--- src/rtl/pgm_sched.sv ---
// Run controller for the packet generator: decodes config words on the cin/cout chain,
// holds the run registers and paces generate requests with a programmable gap.
module pgm_sched #(
    parameter logic [7:0] MODULE_ID = 8'd70,
    parameter int         CNT_W     = 32
) (
    input  logic         clk,
    input  logic         rst_n,
    input  logic [133:0] cin_sched_data,
    input  logic         cin_sched_data_wr,
    output logic         cout_sched_ready,
    output logic [133:0] cout_sched_data,
    output logic         cout_sched_data_wr,
    input  logic         cin_sched_ready,
    output logic         out_sched_gen_req,
    input  logic         in_sched_gen_done,
    input  logic         in_sched_alf,
    output logic         out_sched_sent_start_flag,
    output logic         out_sched_sent_finish_flag,
    output logic         out_sched_busy
);

    localparam logic [7:0] ADDR_CTRL    = 8'd61;
    localparam logic [7:0] ADDR_GAP     = 8'd62;
    localparam logic [7:0] ADDR_PKT_NUM = 8'd63;

    typedef enum logic [2:0] {
        ST_IDLE  = 3'd0,
        ST_START = 3'd1,
        ST_ISSUE = 3'd2,
        ST_WAIT  = 3'd3,
        ST_GAP   = 3'd4,
        ST_FIN   = 3'd5
    } state_t;

    function automatic logic [CNT_W-1:0] masked_merge(
        input logic [CNT_W-1:0] old_val,
        input logic [CNT_W-1:0] new_val,
        input logic [CNT_W-1:0] mask
    );
        return (old_val & ~mask) | (new_val & mask);
    endfunction

    state_t             state_r;
    state_t             state_nx_s;
    logic [CNT_W-1:0]   gap_r;
    logic [CNT_W-1:0]   pkt_num_r;
    logic [CNT_W-1:0]   pkt_run_r;
    logic [CNT_W-1:0]   sent_cnt_r;
    logic [CNT_W-1:0]   gap_cnt_r;
    logic               stop_r;

    logic               cfg_wr_s;
    logic [7:0]         addr_s;
    logic [CNT_W-1:0]   mask_s;
    logic [CNT_W-1:0]   wdata_s;
    logic               start_wr_s;
    logic               sent_inc_s;
    logic               gap_load_s;
    logic [CNT_W:0]     sent_p1_s;

    assign addr_s    = cin_sched_data[103:96];
    assign mask_s    = CNT_W'(cin_sched_data[63:32]);
    assign wdata_s   = CNT_W'(cin_sched_data[31:0]);
    assign cfg_wr_s  = cin_sched_data_wr
                       && (cin_sched_data[133:132] == 2'b01)
                       && cin_sched_data[127]
                       && (cin_sched_data[126:124] == 3'b010)
                       && (cin_sched_data[111:104] == MODULE_ID);
    // start is a strobe: it never lands in a register, it only kicks the FSM
    assign start_wr_s = cfg_wr_s && (addr_s == ADDR_CTRL) && mask_s[0] && wdata_s[0];
    assign sent_p1_s  = {1'b0, sent_cnt_r} + {{CNT_W{1'b0}}, 1'b1};

    // Next-state logic for the run FSM
    always_comb begin
        state_nx_s = state_r;
        sent_inc_s = 1'b0;
        gap_load_s = 1'b0;
        case (state_r)
            ST_IDLE: begin
                if (start_wr_s) begin
                    state_nx_s = ST_START;
                end else begin
                    state_nx_s = ST_IDLE;
                end
            end
            ST_START: begin
                if (pkt_run_r == {CNT_W{1'b0}}) begin
                    state_nx_s = ST_FIN;
                end else begin
                    state_nx_s = ST_ISSUE;
                end
            end
            ST_ISSUE: begin
                if (!in_sched_alf) begin
                    state_nx_s = ST_WAIT;
                end else begin
                    state_nx_s = ST_ISSUE;
                end
            end
            ST_WAIT: begin
                if (in_sched_gen_done) begin
                    sent_inc_s = 1'b1;
                    if ((sent_p1_s == {1'b0, pkt_run_r}) || stop_r) begin
                        state_nx_s = ST_FIN;
                    end else if (gap_r != {CNT_W{1'b0}}) begin
                        state_nx_s = ST_GAP;
                        gap_load_s = 1'b1;
                    end else begin
                        state_nx_s = ST_ISSUE;
                    end
                end else begin
                    state_nx_s = ST_WAIT;
                end
            end
            ST_GAP: begin
                if (stop_r) begin
                    state_nx_s = ST_FIN;
                end else if (gap_cnt_r <= {{(CNT_W-1){1'b0}}, 1'b1}) begin
                    state_nx_s = ST_ISSUE;
                end else begin
                    state_nx_s = ST_GAP;
                end
            end
            ST_FIN: begin
                state_nx_s = ST_IDLE;
            end
            default: begin
                state_nx_s = ST_IDLE;
            end
        endcase
    end

    // State, registered outputs, config registers and run counters
    always_ff @(posedge clk) begin
        if (!rst_n) begin
            state_r                    <= ST_IDLE;
            out_sched_gen_req          <= 1'b0;
            out_sched_sent_start_flag  <= 1'b0;
            out_sched_sent_finish_flag <= 1'b0;
            out_sched_busy             <= 1'b0;
            cout_sched_data            <= 134'd0;
            cout_sched_data_wr         <= 1'b0;
            cout_sched_ready           <= 1'b0;
            gap_r                      <= {CNT_W{1'b0}};
            pkt_num_r                  <= {CNT_W{1'b0}};
            pkt_run_r                  <= {CNT_W{1'b0}};
            sent_cnt_r                 <= {CNT_W{1'b0}};
            gap_cnt_r                  <= {CNT_W{1'b0}};
            stop_r                     <= 1'b0;
        end else begin
            state_r                    <= state_nx_s;
            out_sched_gen_req          <= (state_r == ST_ISSUE) && (state_nx_s == ST_WAIT);
            out_sched_sent_start_flag  <= (state_nx_s == ST_START);
            out_sched_sent_finish_flag <= (state_nx_s == ST_FIN);
            out_sched_busy             <= (state_nx_s != ST_IDLE);
            cout_sched_data            <= cin_sched_data;
            cout_sched_data_wr         <= cin_sched_data_wr;
            cout_sched_ready           <= cin_sched_ready;

            if (cfg_wr_s && (addr_s == ADDR_GAP)) begin
                gap_r <= masked_merge(gap_r, wdata_s, mask_s);
            end
            if (cfg_wr_s && (addr_s == ADDR_PKT_NUM)) begin
                pkt_num_r <= masked_merge(pkt_num_r, wdata_s, mask_s);
            end
            // FIN retires the stop request so the next run starts clean
            if (state_r == ST_FIN) begin
                stop_r <= 1'b0;
            end else if (cfg_wr_s && (addr_s == ADDR_CTRL) && mask_s[1]) begin
                stop_r <= wdata_s[1];
            end

            if ((state_r == ST_IDLE) && (state_nx_s == ST_START)) begin
                pkt_run_r  <= pkt_num_r;
                sent_cnt_r <= {CNT_W{1'b0}};
            end else if (sent_inc_s && (sent_cnt_r != {CNT_W{1'b1}})) begin
                sent_cnt_r <= sent_p1_s[CNT_W-1:0];
            end

            if (gap_load_s) begin
                gap_cnt_r <= gap_r;
            end else if ((state_r == ST_GAP) && (gap_cnt_r != {CNT_W{1'b0}})) begin
                gap_cnt_r <= gap_cnt_r - {{(CNT_W-1){1'b0}}, 1'b1};
            end
        end
    end

endmodule

--- config.mk ---
export PLATFORM = ihp-sg13g2
export DESIGN_NAME = pgm_sched
export DESIGN_NICKNAME = d
export VERILOG_FILES = /design/src/rtl/pgm_sched.sv
export SDC_FILE = /design/constraint.sdc
export NUM_CORES = 1
export LEC_CHECK = 0
export BUFFER_PORTS_ARGS = -buffer_cell sg13g2_buf_2
export CORE_ASPECT_RATIO = 0.7
export CORE_UTILIZATION = 56
export DETAILED_ROUTE_END_ITERATION = 6
export PLACE_DENSITY = 0.82
export SYNTH_ARGS = -nofsm -noshare
export SYNTH_HDL_FRONTEND = slang
export SYNTH_SLANG_ARGS = --single-unit
--- constraint.sdc ---
create_clock -name clk -period 2.42 [get_ports clk]
set_clock_uncertainty 0.05 [all_clocks]
set_input_delay 0.242 -clock clk [delete_from_list [all_inputs] [get_ports clk]]
set_output_delay 0.242 -clock clk [all_outputs]
set_load 0.02 [all_outputs]
Word-level counts from Yosys, hierarchy flattened
Cells that the tools add are included.

Multiply operators: 0. Order comparisons: 1. Add/subtract/negate cells: 2. Div/mod/pow operators: 0. Muxes and demuxes: 17. Reduce and logical (&&, ||, !) cells: 23. Bitwise operators: 7. Shift-type cells: 0. Equality and inequality tests: 16.

Operator list (count): 32-bit AND (3); 32-bit 2-to-1 mux (2); 32-bit bitwise OR (2); 32-bit nonzero test (2); 32-bit by 1-bit adder with 33-bit output (second input constant) (1); 33-bit by 32-bit equality test with 1-bit output (1); 32-bit by 1-bit <= comparator with 1-bit output (second input constant) (1); 32-bit logical NOT (1); 32-bit != test (second input constant) (1); 32-bit NOT (1); 32-bit by 1-bit subtractor with 32-bit output (second input constant) (1); 8-bit by 6-bit equality test with 1-bit output (second input constant) (3); 3-bit 2-to-1 mux (6); 3-bit one-hot mux with 5 select lines (1); 1-bit logical AND (14); 3-bit by 2-bit equality test with 1-bit output (second input constant) (4); 3-bit equality test (second input constant) (3); 8-bit by 7-bit equality test with 1-bit output (second input constant) (1); 1-bit 2-to-1 mux (8); 3-bit by 1-bit equality test with 1-bit output (second input constant) (2); 2-bit OR reduction (2); 3-bit logical NOT (1); 3-bit nonzero test (1); 2-bit by 1-bit equality test with 1-bit output (second input constant) (1); other kinds (3) (3).

Latch bits: 0. Input port bits: 140. Bits in writable memories: 0. Bits in read-only memories: 0. Memories kept: 0. Logic and storage cells: 80. Output and inout bits: 140. Register bits: 304.

Depth between registers and ports, before layout
Gate-level depths: netlist of run 1.

Word-level depth: 13. Depth in mapped cells: 14. Depth with buffers taken out: 9.

Worst setup path after synthesis of run 1
No wires, ideal clock.

Path kind: reg-to-reg. Start: register sent_cnt_r[5]. End: register gap_cnt_r[0]. Buffers on the path: 5. Setup slack: 431 ps. Stages on the path, launching flop included: 15. Data required time: 2253 ps. Data arrival time: 1822 ps. Clock period less this slack: 1989 ps. Path through: dfrbpq_1 -> buf_8 -> nand4_1 -> buf_4 -> nor4_2 -> buf_2 -> nand4_1 -> or2_1 -> o21ai_1 -> nand4_1 -> o21ai_1 -> buf_8 -> buf_16 -> mux2_1 -> and2_1.

Cells in the longest elaborated chain, start to end: 7.

RTL lines: from (decl) (line 49) `logic [CNT_W-1:0] sent_cnt_r;`; from (signal assigned) (line 148) `sent_cnt_r <= {CNT_W{1'b0}};`; from (signal assigned) (line 176) `sent_cnt_r <= {CNT_W{1'b0}};`; from (signal assigned) (line 178) `sent_cnt_r <= sent_p1_s[CNT_W-1:0];`; 32-bit by 1-bit adder with 33-bit output (*) (line 72) `assign sent_p1_s = {1'b0, sent_cnt_r} + {{CNT_W{1'b0}}, 1'b1};`; 33-bit by 32-bit equality test with 1-bit output (*) (line 104) `if ((sent_p1_s == {1'b0, pkt_run_r}) || stop_r) begin`; 1-bit logical OR (*) (line 104); 1-bit 2-to-1 mux (*) (line 104); 1-bit 2-to-1 mux (*) (line 102) `if (in_sched_gen_done) begin`; 1-bit 2-to-1 mux (*) (line 79) `case (state_r)`; 32-bit 2-to-1 mux or 2-bit nonzero test (tied branches); to (signal assigned) (line 149) `gap_cnt_r <= {CNT_W{1'b0}};`; to (signal assigned) (line 182) `gap_cnt_r <= gap_r;`; to (signal assigned) (line 184) `gap_cnt_r <= gap_cnt_r - {{(CNT_W-1){1'b0}}, 1'b1};`; to (decl) (line 50) `logic [CNT_W-1:0] gap_cnt_r;`.

Mark *: on every way between the ends. The rest lies on a longest branch, timed or not. A chain may end at the register's enable or synchronous reset.

Worst setup path in the final report of run 1
Start: register sent_cnt_r[19]. End: register gap_cnt_r[20].

The elaborated chain is that of the path after synthesis.

==> results.cfg, run 1 <==
[outcome]
status = completed

[cells_and_area]
n_antenna_cell = 0
nets = 2275
layout_commonest_cell = tiehi
multi_input_area_um2 = 9630
final_cell_mix = tiehi (304), dfrbpq_1 (297), buf_2 (293)
syn2layout_area_growth_pct = 28.0
register_area_um2 = 14900
layout-drive-gt1-share_pct = 17.3
fillers = 1864

[worst_setup_path]
crit_path_start = sent_cnt_r[19]
cp_max_fo = 8
crit_type = register to register
startpoint_type = register
required_ns = 2.53
rr_startpoint = sent_cnt_r[19]
arrival_ns = 2.52
crit_path_end_kind = register

[sta]
fmax_ghz = 0.415
worstMarginPinSlew_ns = 0.448
setup_viol = 0
slew_headroom_pct = 82.1
tns_ns = 0
slew_viol_final = 0
setup_ws_ns = 0.00828
period_share_pct = 99.7
finalHoldViolCount = 0
drv_fanout = 0
period_needed_ns = 2.41

[synthesis]
syn_inst = 1461
synth_top_area_cell = dfrbpq_1
synthTopCellsByArea = dfrbpq_1 (58%), nand2_1 (6.6%), and2_1 (5.9%), a21oi_1 (4.0%), nand3_1 (3.3%)
synth_top_area_share_pct = 58.1
yosysSeqAreaShare_pct = 58.1
synth_cell_types = 35
syn_area_um2 = 25600
synth-seq-cells = 304
ys.flop_type = dfrbpq_1
yosysWarnings = 1
synth_area_per_cell_um2 = 17.5

[clock_tree]
cts_inserted_buffers = 47
cts.htree.levels = 3
cts_buffer_depth = 3
clock-sinks = 304
clk_pin_slew_ns = 0.03
cts_root_buf = buf_8
clk_latency_ns = 0.32
cts_tree = built

[route]
dr.pass1.iters = 4
vias = 11900
metal4_length_mm = 1.89
drc = 0
drt_wl_total_mm = 58.1
drtAntennaViolNets = 0
wl_per_cell_um = 27.2
routedLengthmetal2_mm = 30.9
drt_iter0_markers = 653
wl_metal3_mm = 25.3
vias_per_cell = 5.58

[floorplanning]
ioPinCount = 280
die_w_um = 291
start_util_pct = 57.7
n_tap_cell = 0
num_rows = 46
die_area_um2 = 62200
coreArea_um2 = 44400
die_y_um = 214

[placed_design]
dp_hpwl_mm = 45.4
place.gp.congestion = 0.580
pre_cts_ws_ns = -0.0384
io_buffer_count = 279

[grt]
grt_remaining_overflow = 0
grt_pass1_wl_mm = 84.9
grt_max_degree = 9
antenna_found_initial = 0
grt_pass1_vias = 12000
grt_usage_pct = 11.7

[worst_hold_path]
min_path_type = input port to register
hold_start = cin_sched_data[89]

[power]
p_leak_nw = 950
cellPowerDensity_nw_per_um2 = 351
irDropWorstVdd_mv = 8.80

[flow_run]
max-cap-violations = 0
-- cells in the mapped netlist (28+ instances only) --
cell and count:
dfrbpq_1 304, xnor2_1 46, xor2_1 31, nor3_1 61, nor4_1 29, nand3_1 94, o21ai_1 28, nor2_1 95
buf_1 75, nand2_1 232, and2_1 167, a21oi_1 112, inv_1 28
-- per-layer routing --
layer | part of all wire, % | GRT usage, % | up-vias
Metal2 | 53 | 28.5 | 5454
Metal5 | 0.0086 | 0 | -
Metal1 | - | - | 6138
Metal4 | 3.2 | 0.105 | 4
Metal3 | 43 | 19.1 | 318
-- per-stage QoR --
step | util, % | hold slack [ns] | instance area [um^2] | cells | power [mW]
CTS | 72.8 | 0.00661 | 32300 | 2103 | 11.5
finish | 73.9 | 0.0342 | 32800 | 2135 | 11.5
detailed placement | 68.2 | 0.238 | 30300 | 2053 | 7.42
global route | 73.9 | -0.0102 | 32800 | 2135 | 11.7
floorplan | - | 0.223 | 27800 | 1764 | 7.18
global placement | 68.2 | 0.233 | 30300 | 2053 | 7.41
-- logic make-up after synthesis --
kind of cell / synth area share [%]
compound gates: 5.51
buf+inv: 4.41
flops: 58.1
other cells: 0.0283
xor+xnor: 4.36
mux: 0.992
simple gates: 26.5
-- critical path, stage by stage, from the launching register on --
cell and delay (ns):
dfrbpq_1 0.24, nand4_1 0.28, nor2_1 0.21, nand3_1 0.12, buf_2 0.11, or4_1 0.20
nand4_1 0.06, nand4_1 0.19, o21ai_1 0.15, buf_2 0.14, buf_4 0.12, buf_8 0.09
buf_2 0.10, nor2_1 0.04, nor3_1 0.14
-- registers in the layout, indices dropped and copies added (netlist names), 3 cells and up --
register	flops
cout_sched_data	134
gap_cnt_r	32
gap_r	32
pkt_num_r	32
pkt_run_r	32
sent_cnt_r	32
state_r	3
-- final timing paths --
path / endpoint / slack [ns] / cells past startpoint
max reg2reg: gap_cnt_r[20] / 0.008 / 14
min: cout_sched_data[89] / 0.03 / 2
max: gap_cnt_r[20] / 0.008 / 14
min reg2reg: pkt_run_r[2] / 0.25 / 2
-- power by group --
part | switching [mW] | internal (mW) | total [mW]
combinational | 0.290 | 0.178 | 0.469
sequential | 0.0186 | 6.91 | 6.93
clock | 1.43 | 2.67 | 4.09
-- area by class of cell --
| class | instances | share of cell area, % |
|---|---|---|
| inverter | 28 | 0.465 |
| tie | 304 | 6.73 |
| timing repair buffer | 425 | 11.8 |
| multi-input combinational | 1025 | 29.3 |
| sequential | 304 | 45.4 |
| clock buffer | 49 | 6.18 |
-- what timing repair did --
action	4_1_cts	5_1_grt
setup buffers	1	15
setup endpoints to repair	8	30
endpoints found under the hold margin	0	17
resized for setup	0	21
hold buffers	0	17
pin swaps	1	12
(Power assumes the default switching activity.)
==> inputs of run 2 (changes only) <==
--- a/config.mk
+++ b/config.mk
@@ -10,6 +10,7 @@
 export CORE_UTILIZATION = 56
 export DETAILED_ROUTE_END_ITERATION = 6
 export PLACE_DENSITY = 0.82
+export SETUP_SLACK_MARGIN = 0.1
 export SYNTH_ARGS = -nofsm -noshare
 export SYNTH_HDL_FRONTEND = slang
 export SYNTH_SLANG_ARGS = --single-unit
==> run 2 against run 1 <==
Core utilization rose by 0.40 points. Clock power barely moved. Non-clock buffer count rose by 19. Clock-buffer cell count did not move. Critical path depth rose by 1. Setup slack improved by 0.14 ns. Register-to-register slack improved by 0.14 ns. Routed wire length fell by 0.11%. First-iteration DRC count fell by 6.1%. Final area rose by 0.54%. Critical endpoint is now gap_cnt_r[7]. Highest routed layer unchanged.
==> results.cfg, run 2 (synthesis gave the netlist of run 1 again) <==
[outcome]
status = completed

[route]
metal4_length_mm = 1.73
drt_wl_total_mm = 58.1
drtAntennaViolNets = 0
wl_metal3_mm = 25.2
top_layer = Metal5
drt_iter0_markers = 613
routedLengthmetal2_mm = 31.1
drc = 0
vias = 12000
dr.pass1.iters = 4
wl_per_cell_um = 26.9
vias_per_cell = 5.56

[cells_and_area]
largest_reg_flops = 134
layout.cells.non_filler = 2154
top_register = cout_sched_data
finish.instance_area_um2 = 33000
nets = 2294
n_antenna_cell = 0
multi_input_area_um2 = 9660
syn2layout_area_growth_pct = 28.7
register_area_um2 = 14900
layout_commonest_cell = tiehi
layout-drive-gt1-share_pct = 17.7
final_cell_mix = tiehi (304), buf_2 (294), dfrbpq_1 (292)
fillers = 1847

[grt]
grt_max_degree = 9
antenna_found_initial = 0
grt_pass1_wl_mm = 85.1
grt_pass1_vias = 12100
grt_remaining_overflow = 0
grt_usage_pct = 11.7

[power]
p_total_mw = 11.5
p_sw_share_pct = 15.1
power_frac_seq_pct = 60.3
p_int_mw = 9.75
irDropWorstVdd_mv = 8.76
power.switching_mw = 1.74
p_leak_nw = 942
clockPowerShare_pct = 35.6
power_frac_comb_pct = 4.0
cellPowerDensity_nw_per_um2 = 349

[clock_tree]
clk_latency_ns = 0.32
cts_buffer_depth = 3
cts_inserted_buffers = 47
cts.htree.levels = 3
clock-sinks = 304
clk_pin_slew_ns = 0.03
cts_root_buf = buf_8
cts_tree = built

[worst_setup_path]
path_cells = nand4_1 > buf_4 > nor4_2 > buf_4 > nand2_2 > a21o_1 > and3_1 > or4_1 > o21ai_1 > buf_2 > buf_8 > buf_4 > buf_8 > nor2_1 > nor3_1
worst-path-buf-inv = 6
slowest_stage = or4_1
arrival_ns = 2.39
path_delay_family = simple AND/OR/NAND/NOR gates
critPathMaxStageDelay_ns = 0.24
crit_path_end_kind = register
crit_type = register to register
cpMostUsedCell = buf_4
startpoint_type = register
cp_max_fo = 8
required_ns = 2.54

[placed_design]
place.gp.congestion = 0.580
io_buffer_count = 279
placed_cells = 2053
dp_hpwl_mm = 45.4
placed_area_um2 = 30300
pre_cts_ws_ns = -0.0384

[sta]
slew_headroom_pct = 82.3
finalHoldViolCount = 0
rsz0062_at_grt = false
holdWs_ns = 0.0324
worstMarginPinSlew_ns = 0.444
fmax_ghz = 0.441
slew_viol_final = 0
period_needed_ns = 2.27
setup_viol = 0
setup_ws_ns = 0.153
drv_fanout = 0
period_share_pct = 93.7

[floorplanning]
start_util_pct = 57.7
ioPinCount = 280
n_tap_cell = 0
die_y_um = 214
die_area_um2 = 62200
num_rows = 46
coreArea_um2 = 44400
die_w_um = 291

[worst_hold_path]
min_path_type = input port to register

[flow_run]
max-cap-violations = 0
[run 2: power by group through the flow]
stage	logic, mW	clock network (mW)	registers, mW
after floorplan	0.129	0	7.05
after global placement	0.430	0	6.98
after detailed placement	0.437	0	6.99
after CTS	0.440	4.11	6.93
after global routing	0.505	4.29	6.94
final	0.463	4.10	6.93
[run 2: area by class of cell]
cell class              count  share of cell area, %
multi-input cells        1025                   29.3
tie cells                 304                   6.69
flip-flops and latches    304                   45.2
clock buffers              49                   6.15
repair buffers            444                   12.2
inverters                  28                  0.462
[run 2: timing repair]
item,in CTS,in global routing
pin swaps,4,17
setup buffers,4,36
hold buffers,0,12
endpoints found under the setup margin,29,32
hold endpoints to repair,0,12
resized for setup,7,27
[run 2: final timing paths]
path,to,slack [ns],start,depth (start not counted)
max,gap_cnt_r[7],0.15,sent_cnt_r[16],15
min,cout_sched_data[92],0.03,cin_sched_data[92],2
max reg2reg,gap_cnt_r[7],0.15,sent_cnt_r[16],15
min reg2reg,pkt_run_r[2],0.25,pkt_num_r[2],2
[run 2: per-stage QoR]
step	setup TNS, ns	util, %
after floorplan	0	-
after global placement	0	68.2
after detailed placement	-0.193	68.2
after CTS	0	72.9
after global routing	0	74.3
final	0	74.3
[run 2: per-layer routing]
layer	track usage (%)	vias to the layer above
Metal2	28.5	5468
Metal3	19.1	327
Metal1	-	6180
Metal4	0.126	4
Metal5	0	-
==> inputs of run 3 (changes only) <==
--- a/config.mk
+++ b/config.mk
@@ -9,7 +9,7 @@
 export CORE_ASPECT_RATIO = 0.7
 export CORE_UTILIZATION = 56
 export DETAILED_ROUTE_END_ITERATION = 6
-export PLACE_DENSITY = 0.82
+export PLACE_DENSITY_LB_ADDON = 0.25
 export SETUP_SLACK_MARGIN = 0.1
 export SYNTH_ARGS = -nofsm -noshare
 export SYNTH_HDL_FRONTEND = slang
==> run 3 against run 2 <==
Setup slack worse by 0.029 ns. Clock-buffer cell count stayed put. Register-to-register slack worse by 0.03 ns. Via count is 2.6% lower. Final area is 0.60% lower. Core utilization is 0.45 points lower. Critical path depth stayed put. Largest cell class unchanged. Total power hardly changed. First-iteration DRC count is 2.6% higher.
==> results.cfg, run 3 (synthesis gave the netlist of run 1 again) <==
[cells_and_area]
multi_input_area_um2 = 9630
largest_reg_flops = 134
register_area_um2 = 14900
post-route-util_pct = 73.8
n_antenna_cell = 0
nets = 2281
layout_commonest_cell = tiehi
layout.cells.non_filler = 2141
top_register = cout_sched_data
syn2layout_area_growth_pct = 28.0
fillers = 1935
layout-drive-gt1-share_pct = 17.5
final_cell_mix = tiehi (304), dfrbpq_1 (293), buf_2 (290)

[sta]
slew_headroom_pct = 80.7
setup_ws_ns = 0.124
finalHoldViolCount = 0
worstMarginPinSlew_ns = 0.484
period_share_pct = 94.9
setup_viol = 0
slew_viol_final = 0
rsz0062_at_grt = true
fmax_ghz = 0.436
drv_fanout = 0
period_needed_ns = 2.30

[placed_design]
io_buffer_count = 279
placed_cells = 2062
pre_cts_ws_ns = 0.0993
place.gp.congestion = 0.576
dp_hpwl_mm = 44.6

[clock_tree]
clock-sinks = 304
clk_latency_ns = 0.31
clk_pin_slew_ns = 0.03
cts_tree = built
cts_inserted_buffers = 47
cts_buffer_depth = 3
cts.htree.levels = 3
cts_root_buf = buf_8

[floorplanning]
coreArea_um2 = 44400
die_w_um = 291
die_area_um2 = 62200
start_util_pct = 57.7
num_rows = 46
ioPinCount = 280
n_tap_cell = 0
die_y_um = 214

[worst_setup_path]
critPathMaxStageDelay_ns = 0.22
reg2reg_slack_ns = 0.12
cpMostUsedCell = buf_4
required_ns = 2.53
arrival_ns = 2.41
crit_path_end_kind = register
cp_max_fo = 8
path_cells = nand4_1 > buf_4 > nor4_2 > buf_4 > buf_1 > nand2_1 > mux2_1 > nand3_1 > nand4_1 > o21ai_1 > buf_8 > buf_8 > buf_4 > nor2_1 > nor3_1
reg2reg_depth = 15
startpoint_type = register
slowest_stage = dfrbpq_2
crit_type = register to register

[route]
drt_iter0_markers = 629
vias = 11700
vias_per_cell = 5.45
wl_per_cell_um = 26.3
drt_wl_total_mm = 56.3
drc = 0
dr.pass1.iters = 4
drtAntennaViolNets = 0

[grt]
grt_max_degree = 9
grt_usage_pct = 11.5
grt_pass1_vias = 11800
antenna_found_initial = 0
grt_remaining_overflow = 0
grt_pass1_wl_mm = 83.9

[power]
irDropWorstVdd_mv = 6.07
p_leak_nw = 938
cellPowerDensity_nw_per_um2 = 351
p_total_mw = 11.5

[worst_hold_path]
whs_path_depth = 2
min_path_type = input port to register

[outcome]
status = completed

[flow_run]
max-cap-violations = 0
## run 3: cell types whose count changed in the layout (fill, tap and decap cells not counted), sizes merged
cell and delta:
buf -10, dlygate4sd3 -3
## run 3: cell type report
class / count / share of cell area [%]
Sequential cell: 304 / 45.5
Multi-Input combinational cell: 1025 / 29.4
Timing Repair Buffer: 431 / 11.7
Tie cell: 304 / 6.73
Clock buffer: 49 / 6.18
Inverter: 28 / 0.471
## run 3: where the power goes
part	total, mW	internal, mW	switching (mW)
registers	6.93	6.92	0.0181
logic	0.457	0.172	0.285
clock network	4.10	2.67	1.43
## run 3: path summary, 6_finish.rpt
kind                    endpoint                from
max                 gap_cnt_r[8]       sent_cnt_r[3]
min          cout_sched_data[72]  cin_sched_data[72]
max reg2reg         gap_cnt_r[8]       sent_cnt_r[3]
min reg2reg        pkt_num_r[26]       pkt_num_r[26]
## run 3: repair_timing
| action | 4_1_cts | 5_1_grt |
|---|---|---|
| setup buffers | 5 | 16 |
| pin swaps | 3 | 15 |
| hold buffers | 0 | 9 |
| hold endpoints to repair | 0 | 9 |
| resized for setup | 2 | 25 |
| setup endpoints to repair | 6 | 33 |
## run 3: through the flow
stage               instance area, um^2  setup TNS [ns]  hold WS, ns
CTS                               32400               0       0.0114
floorplan                         27800               0        0.223
global route                      32800        -0.00607     0.000505
global placement                  30300               0        0.231
finish                            32800               0       0.0387
detailed placement                30300               0        0.238
## run 3: layer usage
layer	up-vias	GRT usage, %	wire, um
Metal5	-	0	0
Metal4	0	0.112	1380
Metal3	248	18.4	24500
Metal2	5264	28.7	30400
Metal1	6151	-	-
## run 3: worst max-delay path: cells and delay by family, from the launching register on
kind	cells	cell delay, ns
mux	1	0.14
compound gates	1	0.19
flops	1	0.22
simple gates	7	0.81
buf+inv	6	0.73
